File: src/rtl/reg_sel_seq.sv
// Register-select sequencer: turns operand fields, microsequencer indices or a
// register-list walk into registered one-hot output-enable and load strobes.
module reg_sel_seq #(
    parameter int NREGS = 8,
    parameter int NOPS  = 3,
    localparam int SELW = $clog2(NREGS),
    localparam int SSW  = $clog2(NOPS + 1)
) (
    input  logic                   clock,
    input  logic                   notReset,
    input  logic                   irLoad,
    input  logic [NOPS*SELW-1:0]   opFields,
    input  logic                   oe,
    input  logic                   load,
    input  logic [SSW-1:0]         oeSourceSel,
    input  logic                   loadSourceSel,
    input  logic [SELW-1:0]        useqRegSelOe,
    input  logic [SELW-1:0]        useqRegSelLoad,
    input  logic                   listStart,
    input  logic [NREGS-1:0]       listMask,
    input  logic                   listDir,
    input  logic                   listStep,
    output logic [NREGS-1:0]       regOes,
    output logic [NREGS-1:0]       regLoads,
    output logic                   listBusy,
    output logic [SELW-1:0]        listCur,
    output logic                   listDone,
    output logic                   sameReg
);

    typedef enum logic {IDLE = 1'b0, RUN = 1'b1} state_e;

    state_e           state_q, state_d;
    logic [NREGS-1:0] pending_q, pending_d;
    logic             dir_q, dir_d;
    logic             done_q, done_d;
    logic [SELW-1:0]  field_q [NOPS];
    logic [NREGS-1:0] oes_q, oes_d;
    logic [NREGS-1:0] loads_q, loads_d;
    logic             same_q, same_d;

    logic [SELW-1:0]  walk_sel;
    logic [SELW-1:0]  oe_idx;
    logic             oe_valid;
    logic [SELW-1:0]  load_idx;

    // Priority encode the pending set: lowest bit ascending, highest descending.
    always_comb begin
        walk_sel = '0;
        if (dir_q) begin
            for (int i = 0; i < NREGS; i++)
                if (pending_q[i]) walk_sel = SELW'(i);
        end else begin
            for (int i = NREGS - 1; i >= 0; i--)
                if (pending_q[i]) walk_sel = SELW'(i);
        end
    end

    assign listBusy = (state_q == RUN);
    assign listCur  = listBusy ? walk_sel : '0;

    // Strobe selection uses the pre-step listCur and previously latched fields.
    always_comb begin
        // NOTE: every always_comb output gets a default first so no latch is inferred.
        oe_idx   = listBusy ? listCur : useqRegSelOe;
        oe_valid = (oeSourceSel == '0);
        for (int k = 1; k <= NOPS; k++) begin
            if (int'(oeSourceSel) == k) begin
                oe_idx   = field_q[k-1];
                oe_valid = 1'b1;
            end
        end
        load_idx = loadSourceSel ? field_q[0]
                                 : (listBusy ? listCur : useqRegSelLoad);

        oes_d   = (oe && oe_valid) ? (NREGS'(1) << oe_idx) : '0;
        loads_d = load ? (NREGS'(1) << load_idx) : '0;
        same_d  = (oes_d != '0) && (oes_d == loads_d);
    end

    always_comb begin
        state_d   = state_q;
        pending_d = pending_q;
        dir_d     = dir_q;
        done_d    = 1'b0;
        case (state_q)
            IDLE: begin
                if (listStart) begin
                    if (listMask != '0) begin
                        pending_d = listMask;
                        dir_d     = listDir;
                        state_d   = RUN;
                    end else begin
                        done_d = 1'b1;
                    end
                end
            end
            RUN: begin
                if (listStep) begin
                    pending_d = pending_q & ~(NREGS'(1) << walk_sel);
                    if (pending_d == '0) begin
                        state_d = IDLE;
                        done_d  = 1'b1;
                    end
                end
            end
            default: state_d = IDLE;
        endcase
    end

    // NOTE: sequential state uses non-blocking assignments so every register
    // samples the values from before this edge.
    always_ff @(posedge clock or negedge notReset) begin
        if (!notReset) begin
            state_q   <= IDLE;
            pending_q <= '0;
            dir_q     <= 1'b0;
            done_q    <= 1'b0;
            oes_q     <= '0;
            loads_q   <= '0;
            same_q    <= 1'b0;
        end else begin
            state_q   <= state_d;
            pending_q <= pending_d;
            dir_q     <= dir_d;
            done_q    <= done_d;
            oes_q     <= oes_d;
            loads_q   <= loads_d;
            same_q    <= same_d;
        end
    end

    // NOTE: the field array is small and must read as zero after reset, so it
    // is reset explicitly rather than treated as an uninitialised memory.
    always_ff @(posedge clock or negedge notReset) begin
        if (!notReset) begin
            for (int k = 0; k < NOPS; k++) field_q[k] <= '0;
        end else if (irLoad) begin
            for (int k = 0; k < NOPS; k++) field_q[k] <= opFields[k*SELW +: SELW];
        end
    end

    assign regOes   = oes_q;
    assign regLoads = loads_q;
    assign sameReg  = same_q;
    assign listDone = done_q;

endmodule

File: config.mk
export PLATFORM = ihp-sg13g2
export DESIGN_NAME = reg_sel_seq
export DESIGN_NICKNAME = d
export VERILOG_FILES = /design/src/rtl/reg_sel_seq.sv
export SDC_FILE = /design/constraint.sdc
export NUM_CORES = 1
export LEC_CHECK = 0
export BUFFER_PORTS_ARGS = -buffer_cell sg13g2_buf_2
export CORE_AREA = 24 24 118 140
export DETAILED_ROUTE_END_ITERATION = 16
export DIE_AREA = 0 0 142 164
export MAX_ROUTING_LAYER = Metal4
export SYNTH_ARGS = -nofsm -noshare
export SYNTH_HDL_FRONTEND = slang
export SYNTH_SLANG_ARGS = --single-unit
File: constraint.sdc
create_clock -name clock -period 1.4 [get_ports clock]
set_input_delay 0.07 -clock clock [delete_from_list [all_inputs] [get_ports clock]]
set_output_delay 0.07 -clock clock [all_outputs]
set_load 0.05 [all_outputs]
==> results.ini, run 1 <==
[pwr]
p_clk_share_pct=10.3
p_seq_share_pct=37.4
power.density_mw_per_mm2=947
power.internal_uw=3220
leakage_uw=0.364
vdd_drop_max_mv=9.23
p_switching_uw=1720
swShare_pct=34.8
p_comb_share_pct=52.3

[floorplan]
taps=0
rows=30
io_pins=56
start_util_pct=35.1
die-width_um=142
die_y_um=164
core_area_mm2=0.0106
dieArea_mm2=0.0233

[timing]
grt_setup_unrepaired=true
clock_skew_ps=8.61
hold_violations=0
fmax_ghz=0.651
setup_viol=6
drv_fanout=0
setup_slack_ps=-136
drv_slew=0
min_period_ps=1540
slew_headroom_pct=89.8
final.period_utilization_pct=110
holdWs_ps=10.5
worst-slew-pin-transition_ps=257

[clock_tree]
clk_pin_slew_ps=50
cts_root_buf=buf_4
ctsHtreeMaxLevel=3
cts.path.max_buffers=2
tritoncts=built
cts_made_buffers=9
clkLatencyLatePin_ps=230
cts.sink_count=37

[hold_path]
hp-class=in2reg
min_from=listDir

[drt]
vias_per_cell=5.42
drt-initial-drc-count=104
drc=0
drt-pass1-iter-count=4
avgRoutedWirePerCell_um=22.7
vias=2099
antenna_left=0
drt-total-wl_mm=8.78

[worst_setup_path]
start_kind=flop
required_ps=1500
cp-startpoint=pending_q[3]
cp_common_cell=o21ai_1
r2r_start=pending_q[3]
cp_max_fo=4
r2r_slack_ps=-140
critPathCaptureType=flop
cp_cell_sequence=or2_2 > o21ai_1 > a22oi_1 > and2_2 > o21ai_1 > nand2_1 > nor2_2 > mux2_1 > nor4_2
critPathKind=reg2reg
slowest_stage=o21ai_1
slowest_delay_ps=220
arrival_ps=1630

[synth]
synth_mux_area_share_pct=5.46
yosys-top-cells-count=37 x dfrbpq_1, 29 x nor2_1, 22 x o21ai_1
ys_ff_latch=37
synth_compound_area_share_pct=15.3
synth_top_cell_area_share_pct=48.7
synthesis.nets=272
yosys.area_share.simple_pct=24.4
synth_seq_area_share_pct=48.7
synthesis.area_mm2=0.00372
yosysMostFrequentCell=dfrbpq_1
synth_xor_area_share_pct=1.17
synth_warnings=1
synth_comb_area_leader=simple AND/OR/NAND/NOR gates
ys.flop_type=dfrbpq_1
synth_cell_types=30
synth_area_leader_cell=dfrbpq_1
avgSynthCellArea_um2=15.6
yosys-top-cells-area=dfrbpq_1 49%, nor2_1 5.7%, o21ai_1 5.4%
synth_cells=238

[outcome]
violations=setup timing
status=finished with violations

[finish]
nets=417
final.fill_count=657
syn2layout_area_growth_pct=39.9
diodes=0
finish.utilization_pct=49.1
final_layout_size_suffix_gt1_share_pct=31.5
fin_area_mm2=0.00521

[global_routing]
grt_pass1_vias=2166
grt_start_max_net_pins=9
grt_antenna_before_repair=0
grt_pass1_wl_mm=13.2
overflow=0
grt_use_total_pct=7.24

[place]
placed_area_mm2=0.00468
gp_congestion=0.639
post-dp-hpwl_mm=6.87
io_buffers=55

[flow_run]
maxCapViolCount=0

[through the flow]
| stage | setup TNS (ps) | total power, uW | instances | worst slack [ps] |
|---|---|---|---|---|
| after detailed placement | -284 | 4000 | 355 | -133 |
| after CTS | -290 | 4630 | 377 | -117 |
| after global placement | -199 | 3980 | 355 | -137 |
| after global routing | -1450 | 5220 | 387 | -247 |
| after floorplan | -204 | 3150 | 238 | -204 |
| final | -430 | 4930 | 387 | -136 |
[layout by cell type, fill, tap and decap left out, types with 4 or more instances in the layout]
| cell | count |
|---|---|
| a21o_1 | 7 |
| a21oi_1 | 7 |
| a22oi_1 | 13 |
| and2_1 | 5 |
| buf_1 | 64 |
| buf_2 | 72 |
| buf_4 | 9 |
| buf_8 | 6 |
| dfrbpq_1 | 32 |
| dfrbpq_2 | 5 |
| inv_1 | 21 |
| mux2_1 | 8 |
| nand2_1 | 14 |
| nand2_2 | 6 |
| nand2b_1 | 9 |
| nand3_1 | 4 |
| nor2_1 | 21 |
| nor2_2 | 8 |
| nor2b_1 | 12 |
| o21ai_1 | 22 |
| or2_1 | 6 |
[state kept, by name, summed over array words and instances, names as in the netlist]
signal     cells
sameReg        1
field_q        9
regOes         8
listBusy       1
regLoads       8
dir_q          1
listDone       1
pending_q      8
[worst max-delay path: cells and delay by family, from the launching register on]
family / cells / cell delay [ps]
simple gates: 5 / 590
compound gates: 3 / 440
mux: 1 / 180
flops: 1 / 190
[final timing paths]
| path | depth (start not counted) | to |
|---|---|---|
| worst max register to register | 9 | sameReg |
| worst max-delay path | 9 | sameReg |
| worst min register to register | 2 | field_q[4] |
| max in group asynchronous | 2 | field_q[6] |
| min in group asynchronous | 1 | regLoads[5] |
| worst min-delay path | 3 | dir_q |
[layout make-up]
| cell class | instances | area (um2) | share of cell area (%) |
|---|---|---|---|
| Sequential cell | 37 | 1820 | 35.0 |
| Multi-Input combinational cell | 173 | 1820 | 34.9 |
| Timing Repair Buffer | 142 | 1290 | 24.7 |
| Clock buffer | 12 | 152 | 2.93 |
| Inverter | 20 | 112 | 2.16 |
| Clock inverter | 3 | 16.3 | 0.314 |
[cell families after synthesis]
kind of cell	after synthesis
AOI/OAI and AO/OA	55
DFF	37
xor gates and xnor gates	3
buffers and inverters	28
and+or+nand+nor	105
muxes	10
[power by group through the flow]
stage | combinational (uW) | clock, uW | sequential, uW
3_3_place_gp | 2140 | 0 | 1850
6_report | 2580 | 508 | 1850
3_5_place_dp | 2160 | 0 | 1850
4_1_cts | 2270 | 523 | 1840
5_1_grt | 2790 | 565 | 1870
2_1_floorplan | 1140 | 0 | 2020
[routing by layer]
layer / share of wire [%] / routed length, um / up-vias / track usage [%]
Metal1: - / - / 1135 / -
Metal2: 59 / 5220 / 923 / 14.5
Metal3: 38 / 3370 / 41 / 7.22
Metal4: 2.2 / 194 / 0 / 0
Metal5: 0 / 0 / - / -
[what timing repair did]
action | 4_1_cts | 5_1_grt
hold buffers | 3 | 0
resized for setup | 12 | 34
pin swaps | 4 | 28
endpoints found under the hold margin | 3 | 0
endpoints found under the setup margin | 6 | 22
setup buffers | 4 | 12
(Power assumes the default switching activity.)
==> inputs of run 2 (changes only) <==
--- a/config.mk
+++ b/config.mk
@@ -6,10 +6,13 @@
 export NUM_CORES = 1
 export LEC_CHECK = 0
 export BUFFER_PORTS_ARGS = -buffer_cell sg13g2_buf_2
+export CELL_PAD_IN_SITES_DETAIL_PLACEMENT = 0
+export CELL_PAD_IN_SITES_GLOBAL_PLACEMENT = 1
 export CORE_AREA = 24 24 118 140
 export DETAILED_ROUTE_END_ITERATION = 16
 export DIE_AREA = 0 0 142 164
 export MAX_ROUTING_LAYER = Metal4
+export PLACE_DENSITY = 0.69
 export SYNTH_ARGS = -nofsm -noshare
 export SYNTH_HDL_FRONTEND = slang
 export SYNTH_SLANG_ARGS = --single-unit
==> results.ini, run 2 (same netlist as run 1, synthesis figures left out) <==
[global_routing]
overflow=0  ; unchanged
grt_pass1_wl_mm=14.4  ; +8.5%
grt_start_max_net_pins=9  ; unchanged
grt_antenna_before_repair=0  ; unchanged
grt_pass1_vias=2287  ; +5.6%
grt_use_total_pct=7.85  ; +0.62 points

[timing]
fmax_ghz=0.640  ; -1.6%
hold_violations=0  ; unchanged
final.period_utilization_pct=112  ; +1.8 points
drv_slew=0  ; unchanged
clock_skew_ps=8.96  ; +0.347 ps
slew_headroom_pct=91.2  ; +1.5 points
min_period_ps=1560  ; +25.1 ps
setup_slack_ps=-162  ; -25.1 ps
worst-slew-pin-transition_ps=220  ; -36.4 ps
tns_ps=-495  ; -65.5 ps
setup_viol=5  ; -1
grt_setup_unrepaired=true
drv_fanout=0  ; unchanged

[hold_path]
min_to=field_q[5]
hp-class=in2reg
min_path_cells=2  ; -1
min_from=opFields[5]

[drt]
vias_per_cell=5.41  ; -0.32%
antenna_left=0  ; unchanged
drt-initial-drc-count=92  ; -12%
drt-total-wl_mm=9.60  ; +9.3%
vias=2168  ; +3.3%
wl_metal2_mm=5.50  ; +5.5%
avgRoutedWirePerCell_um=23.9  ; +5.5%
wl_metal3_mm=3.81  ; +13%
metal4_wirelength_um=286  ; +47%
drt-pass1-iter-count=4  ; unchanged
drc=0  ; unchanged

[floorplan]
die_y_um=164  ; unchanged
die-width_um=142  ; unchanged
rows=30  ; unchanged
start_util_pct=35.1  ; unchanged
dieArea_mm2=0.0233  ; unchanged
taps=0  ; unchanged
io_pins=56  ; unchanged
core_area_mm2=0.0106  ; unchanged

[finish]
final_layout_size_suffix_gt1_share_pct=31.9  ; +0.40 points
regMostFlops=field_q
seq_area_mm2=0.00182  ; about the same
nets=430  ; +3.1%
multiInputGateArea_mm2=0.00183  ; +0.50%
syn2layout_area_growth_pct=43.2
final.fill_count=663  ; +0.91%
diodes=0  ; unchanged
layout_common_cells=75 x buf_1, 74 x buf_2, 31 x dfrbpq_1
final_common_cell=buf_1
largest_reg_flops=9  ; unchanged

[place]
io_buffers=55  ; unchanged
post-dp-hpwl_mm=7.40  ; +7.7%
gp_congestion=0.635  ; -0.61%

[clock_tree]
cts.path.max_buffers=2  ; unchanged
cts_root_buf=buf_4
clk_pin_slew_ps=50  ; about the same
cts.sink_count=37  ; unchanged
ctsHtreeMaxLevel=3  ; unchanged
clkLatencyLatePin_ps=230  ; about the same
tritoncts=built
cts_made_buffers=9  ; unchanged

[worst_setup_path]
cp_max_fo=5  ; +1
r2r_end=sameReg
slowest_delay_ps=230  ; about the same
slowest_stage=or4_1
start_kind=flop
r2r_cells=10  ; +1
arrival_ps=1650  ; +20 ps
required_ps=1490  ; about the same
critPathKind=reg2reg
critPathCaptureType=flop
path_buf_inv=2  ; +2
r2r_slack_ps=-160  ; -30 ps
r2r_start=pending_q[2]
cpLargestDelayFamily=simple AND/OR/NAND/NOR gates
cp_cell_sequence=or4_1 > a22oi_1 > nand2_2 > buf_2 > a22oi_1 > buf_2 > xnor2_1 > nand3_1 > mux2_1 > nor4_2

[outcome]
status=finished with violations
violations=setup timing

[pwr]
vdd_drop_max_mv=15.8  ; +71%
leakage_uw=0.356  ; -2.1%
power.density_mw_per_mm2=935  ; -1.4%
power_uw=4980  ; +0.98%

[flow_run]
maxCapViolCount=0  ; unchanged

-- run 2: power breakdown --
group,switching [uW],internal [uW]
logic,1400,1180
clock network,266,274
registers,96.8,1760
total,1770,3210
-- run 2: worst reg2reg max path, delay by kind of cell, from the launching register on --
kind / cells / stage delay, ps
AND/OR/NAND/NOR: 4 / 520
AO/OA/AOI/OAI: 2 / 250
buffers and inverters: 2 / 210
flip-flops: 1 / 200
multiplexers: 1 / 140
XOR/XNOR: 1 / 100
-- run 2: worst max-delay path by stage --
stage                     cells after the start  endpoint         start  slack, ps
after floorplan                               9   sameReg  pending_q[2]       -200
after global placement                       10   sameReg  pending_q[5]       -160
after detailed placement                     10   sameReg  pending_q[5]       -230
after CTS                                    11   sameReg  pending_q[3]       -130
after global routing                          9   sameReg  pending_q[2]       -260
final                                        10   sameReg  pending_q[2]       -160
-- run 2: per-layer routing --
metal	part of all wire [%]	vias up	track usage (%)
Metal1	-	1163	-
Metal2	57	962	15.1
Metal3	40	43	8.31
Metal4	3.0	0	0.0404
Metal5	0	-	-
-- run 2: what timing repair did --
action                                 4_1_cts  5_1_grt
pin swaps                                   22       17
setup endpoints to repair                   14       29
endpoints found under the hold margin        3        1
hold buffers                                 3        1
resized for setup                           16       37
setup buffers                               16        8
-- run 2: cell type report --
type / instances / share of cell area, %
Sequential cell: 37 / 34.2
Multi-Input combinational cell: 173 / 34.3
Clock inverter: 3 / 0.306
Clock buffer: 13 / 3.00
Timing Repair Buffer: 155 / 26.1
Inverter: 20 / 2.08
-- run 2: through the flow --
stage / worst slack [ps] / utilization [%] / std cells / hold WS, ps / area [um2]
4_1_cts: -134 / 48.4 / 394 / 9.17 / 5130
3_3_place_gp: -165 / 44.4 / 360 / 236 / 4710
3_5_place_dp: -230 / 44.4 / 360 / 239 / 4710
2_1_floorplan: -204 / - / 238 / 166 / 3730
5_1_grt: -256 / 50.2 / 401 / -0.536 / 5330
6_report: -162 / 50.2 / 401 / 27.2 / 5330
==> inputs of run 3 (changes only) <==
--- a/config.mk
+++ b/config.mk
@@ -5,14 +5,16 @@
 export SDC_FILE = /design/constraint.sdc
 export NUM_CORES = 1
 export LEC_CHECK = 0
+export ABC_AREA = 1
 export BUFFER_PORTS_ARGS = -buffer_cell sg13g2_buf_2
 export CELL_PAD_IN_SITES_DETAIL_PLACEMENT = 0
 export CELL_PAD_IN_SITES_GLOBAL_PLACEMENT = 1
-export CORE_AREA = 24 24 118 140
+export CORE_AREA = 24 24 120 142
 export DETAILED_ROUTE_END_ITERATION = 16
-export DIE_AREA = 0 0 142 164
+export DIE_AREA = 0 0 144 166
 export MAX_ROUTING_LAYER = Metal4
 export PLACE_DENSITY = 0.69
+export SETUP_SLACK_MARGIN = 0.2
 export SYNTH_ARGS = -nofsm -noshare
 export SYNTH_HDL_FRONTEND = slang
 export SYNTH_SLANG_ARGS = --single-unit
==> results.ini, run 3 <==
[drt]
drc=0  ; unchanged
drt-initial-drc-count=116  ; +26%
drt-total-wl_mm=9.19  ; -4.3%
avgRoutedWirePerCell_um=21.2  ; -11%
wl_metal2_mm=4.84  ; -12%
vias_per_cell=5.14  ; -5.0%
metal4_wirelength_um=333  ; +16%
drt-pass1-iter-count=4  ; unchanged
vias=2225  ; +2.6%
antenna_left=0  ; unchanged
wl_metal3_mm=4.01  ; +5.3%

[clock_tree]
tritoncts=built
clkLatencyLatePin_ps=230  ; about the same
cts_root_buf=buf_4
cts.sink_count=37  ; unchanged
cts.path.max_buffers=2  ; unchanged
cts_made_buffers=9  ; unchanged
ctsHtreeMaxLevel=3  ; unchanged
clk_pin_slew_ps=40  ; about the same

[global_routing]
grtUsagemetal4_pct=0.0938  ; +0.053 points
grt_start_max_net_pins=9  ; unchanged
grt_antenna_before_repair=0  ; unchanged
overflow=0  ; unchanged
grtUsagemetal2_pct=12.9  ; -2.2 points
metal3_usage_pct=8.41  ; +0.095 points
grt.busiest_layer=Metal2
grt_use_total_pct=7.25  ; -0.60 points
grt_pass1_vias=2251  ; -1.6%
grt_pass1_wl_mm=14.1  ; -1.9%

[floorplan]
rows=30  ; unchanged
taps=0  ; unchanged
core_area_mm2=0.0109  ; +2.6%
dieArea_mm2=0.0239  ; +2.6%
die_y_um=166  ; +1.2%
start_util_pct=35.3  ; +0.29 points
io_pins=56  ; unchanged
die-width_um=144  ; +1.4%

[worst_setup_path]
start_kind=flop
critPathKind=reg2reg
arrival_ps=1590  ; -60 ps
cp_common_cell=nor2_2
slowest_stage=dfrbpq_2
slowest_delay_ps=200  ; -30 ps
critPathCaptureType=flop
cp_cell_sequence=nor2_2 > nand2_1 > nand2_2 > nand2_2 > nor2_2 > o21ai_1 > buf_1 > a21oi_2 > buf_2 > nand3_1 > nand2_1 > nand2_1 > nor2_2 > nand2_2 > nor2_2
required_ps=1500  ; about the same
cp_max_fo=4  ; -1

[timing]
tns_ps=-254  ; +241 ps
min_period_ps=1490  ; -75.9 ps
drv_slew=0  ; unchanged
slew_headroom_pct=90.7  ; -0.49 points
hold_violations=0  ; unchanged
setup_slack_ps=-85.6  ; +75.9 ps
grt_setup_unrepaired=true
worst-slew-pin-transition_ps=232  ; +12.2 ps
final.period_utilization_pct=106  ; -5.4 points
drv_fanout=0  ; unchanged
clock_skew_ps=12.9  ; +3.95 ps
setup_viol=5  ; unchanged
fmax_ghz=0.673  ; +5.1%

[finish]
regMostFlops=field_q
diodes=0  ; unchanged
finish.utilization_pct=50.8  ; +0.59 points
syn2layout_area_growth_pct=43.8
layout_common_cells=90 x buf_1, 66 x buf_2, 38 x nand2_2
largest_reg_flops=9  ; unchanged
final_layout_size_suffix_gt1_share_pct=40.0  ; +8.0 points
nets=462  ; +7.4%
final_common_cell=buf_1

[synth]
synth_seq_area_share_pct=47.1  ; -1.6 points
yosys-top-cells-count=43 x nand2_1, 37 x dfrbpq_1, 37 x inv_1
synth_warnings=1  ; unchanged
synth_cell_types=26  ; -13%
ys.flop_type=dfrbpq_1
yosys-top-cells-area=dfrbpq_1 47%, nand2_1 8.1%, a21oi_1 6.4%
synthesis.nets=296  ; +8.8%
ys_ff_latch=37  ; unchanged
yosysMostFrequentCell=nand2_1
avgSynthCellArea_um2=14.7  ; -6.1%
synth_area_leader_cell=dfrbpq_1
synthesis.area_mm2=0.00385  ; +3.4%
synth_cells=262  ; +10%
synth_top_cell_area_share_pct=47.1  ; -1.6 points

[place]
io_buffers=55  ; unchanged
gp_congestion=0.637  ; +0.30%
place_ws_ps=-115  ; +115 ps
post-dp-hpwl_mm=7.14  ; -3.4%

[pwr]
vdd_drop_max_mv=16.4  ; +3.8%
power.density_mw_per_mm2=860  ; -8.0%
leakage_uw=0.359  ; +0.79%

[flow_run]
maxCapViolCount=0  ; unchanged

[outcome]
violations=setup timing
status=finished with violations

[hold_path]
hp-class=in2reg

run 3: per-stage QoR:
| step | total power [uW] | std cells | hold slack, ps | area (um2) |
|---|---|---|---|---|
| after floorplan | 3040 | 262 | 166 | 3860 |
| after global placement | 3700 | 375 | 234 | 4750 |
| after detailed placement | 3700 | 375 | 236 | 4750 |
| after CTS | 4480 | 419 | 11.6 | 5290 |
| after global routing | 5070 | 433 | 4.42 | 5530 |
| final | 4760 | 433 | 32.3 | 5530 |
run 3: cell families (layout without fill, tap and decap cells):
| family | count (synthesis) | in the layout | share of synthesized area (%) |
|---|---|---|---|
| simple gates | 112 | 112 | 26.1 |
| compound gates | 54 | 54 | 14.1 |
| buf+inv | 50 | 221 | 8.72 |
| flops | 37 | 37 | 47.1 |
| mux | 6 | 6 | 2.83 |
| xor+xnor | 3 | 3 | 1.13 |
run 3: path summary, 6_finish.rpt:
check                      slack [ps]         start    endpoint  depth (start not counted)
max in group asynchronous         860      notReset    listBusy                          3
setup reg to reg                  -90  pending_q[2]     sameReg                         15
hold / removal                     30       listDir       dir_q                          3
setup / recovery                  -90  pending_q[2]     sameReg                         15
hold reg to reg                   320    field_q[0]  field_q[0]                          1
min in group asynchronous          90      notReset  field_q[3]                          1
run 3: critical path, delay by kind of cell (launching register included):
kind / cells / cell delay [ps]
DFF: 1 / 200
buffers and inverters: 2 / 210
AOI/OAI and AO/OA: 2 / 210
and+or+nand+nor: 11 / 760
run 3: cell type report:
| class | count | area, um2 |
|---|---|---|
| Clock buffer | 13 | 160 |
| Clock inverter | 3 | 16.3 |
| Fill cell | 683 | 5350 |
| Inverter | 44 | 278 |
| Multi-Input combinational cell | 175 | 1850 |
| Sequential cell | 37 | 1830 |
| Timing Repair Buffer | 161 | 1400 |
run 3: metal layers:
layer   up-vias  part of all wire [%]
Metal4        0                   3.6
Metal2      950                    53
Metal1     1220                     -
Metal3       55                    44
Metal5        -                     0
run 3: power by group:
| group | internal [uW] | switching [uW] |
|---|---|---|
| sequential | 1760 | 87.4 |
| clock | 274 | 247 |
| combinational | 993 | 1400 |
run 3: what timing repair did:
action | in CTS | in global routing
hold buffers | 3 | 2
setup buffers | 25 | 12
gates resized for setup | 32 | 33
hold endpoints to repair | 3 | 2
pin swaps | 29 | 28
setup endpoints to repair | 24 | 29
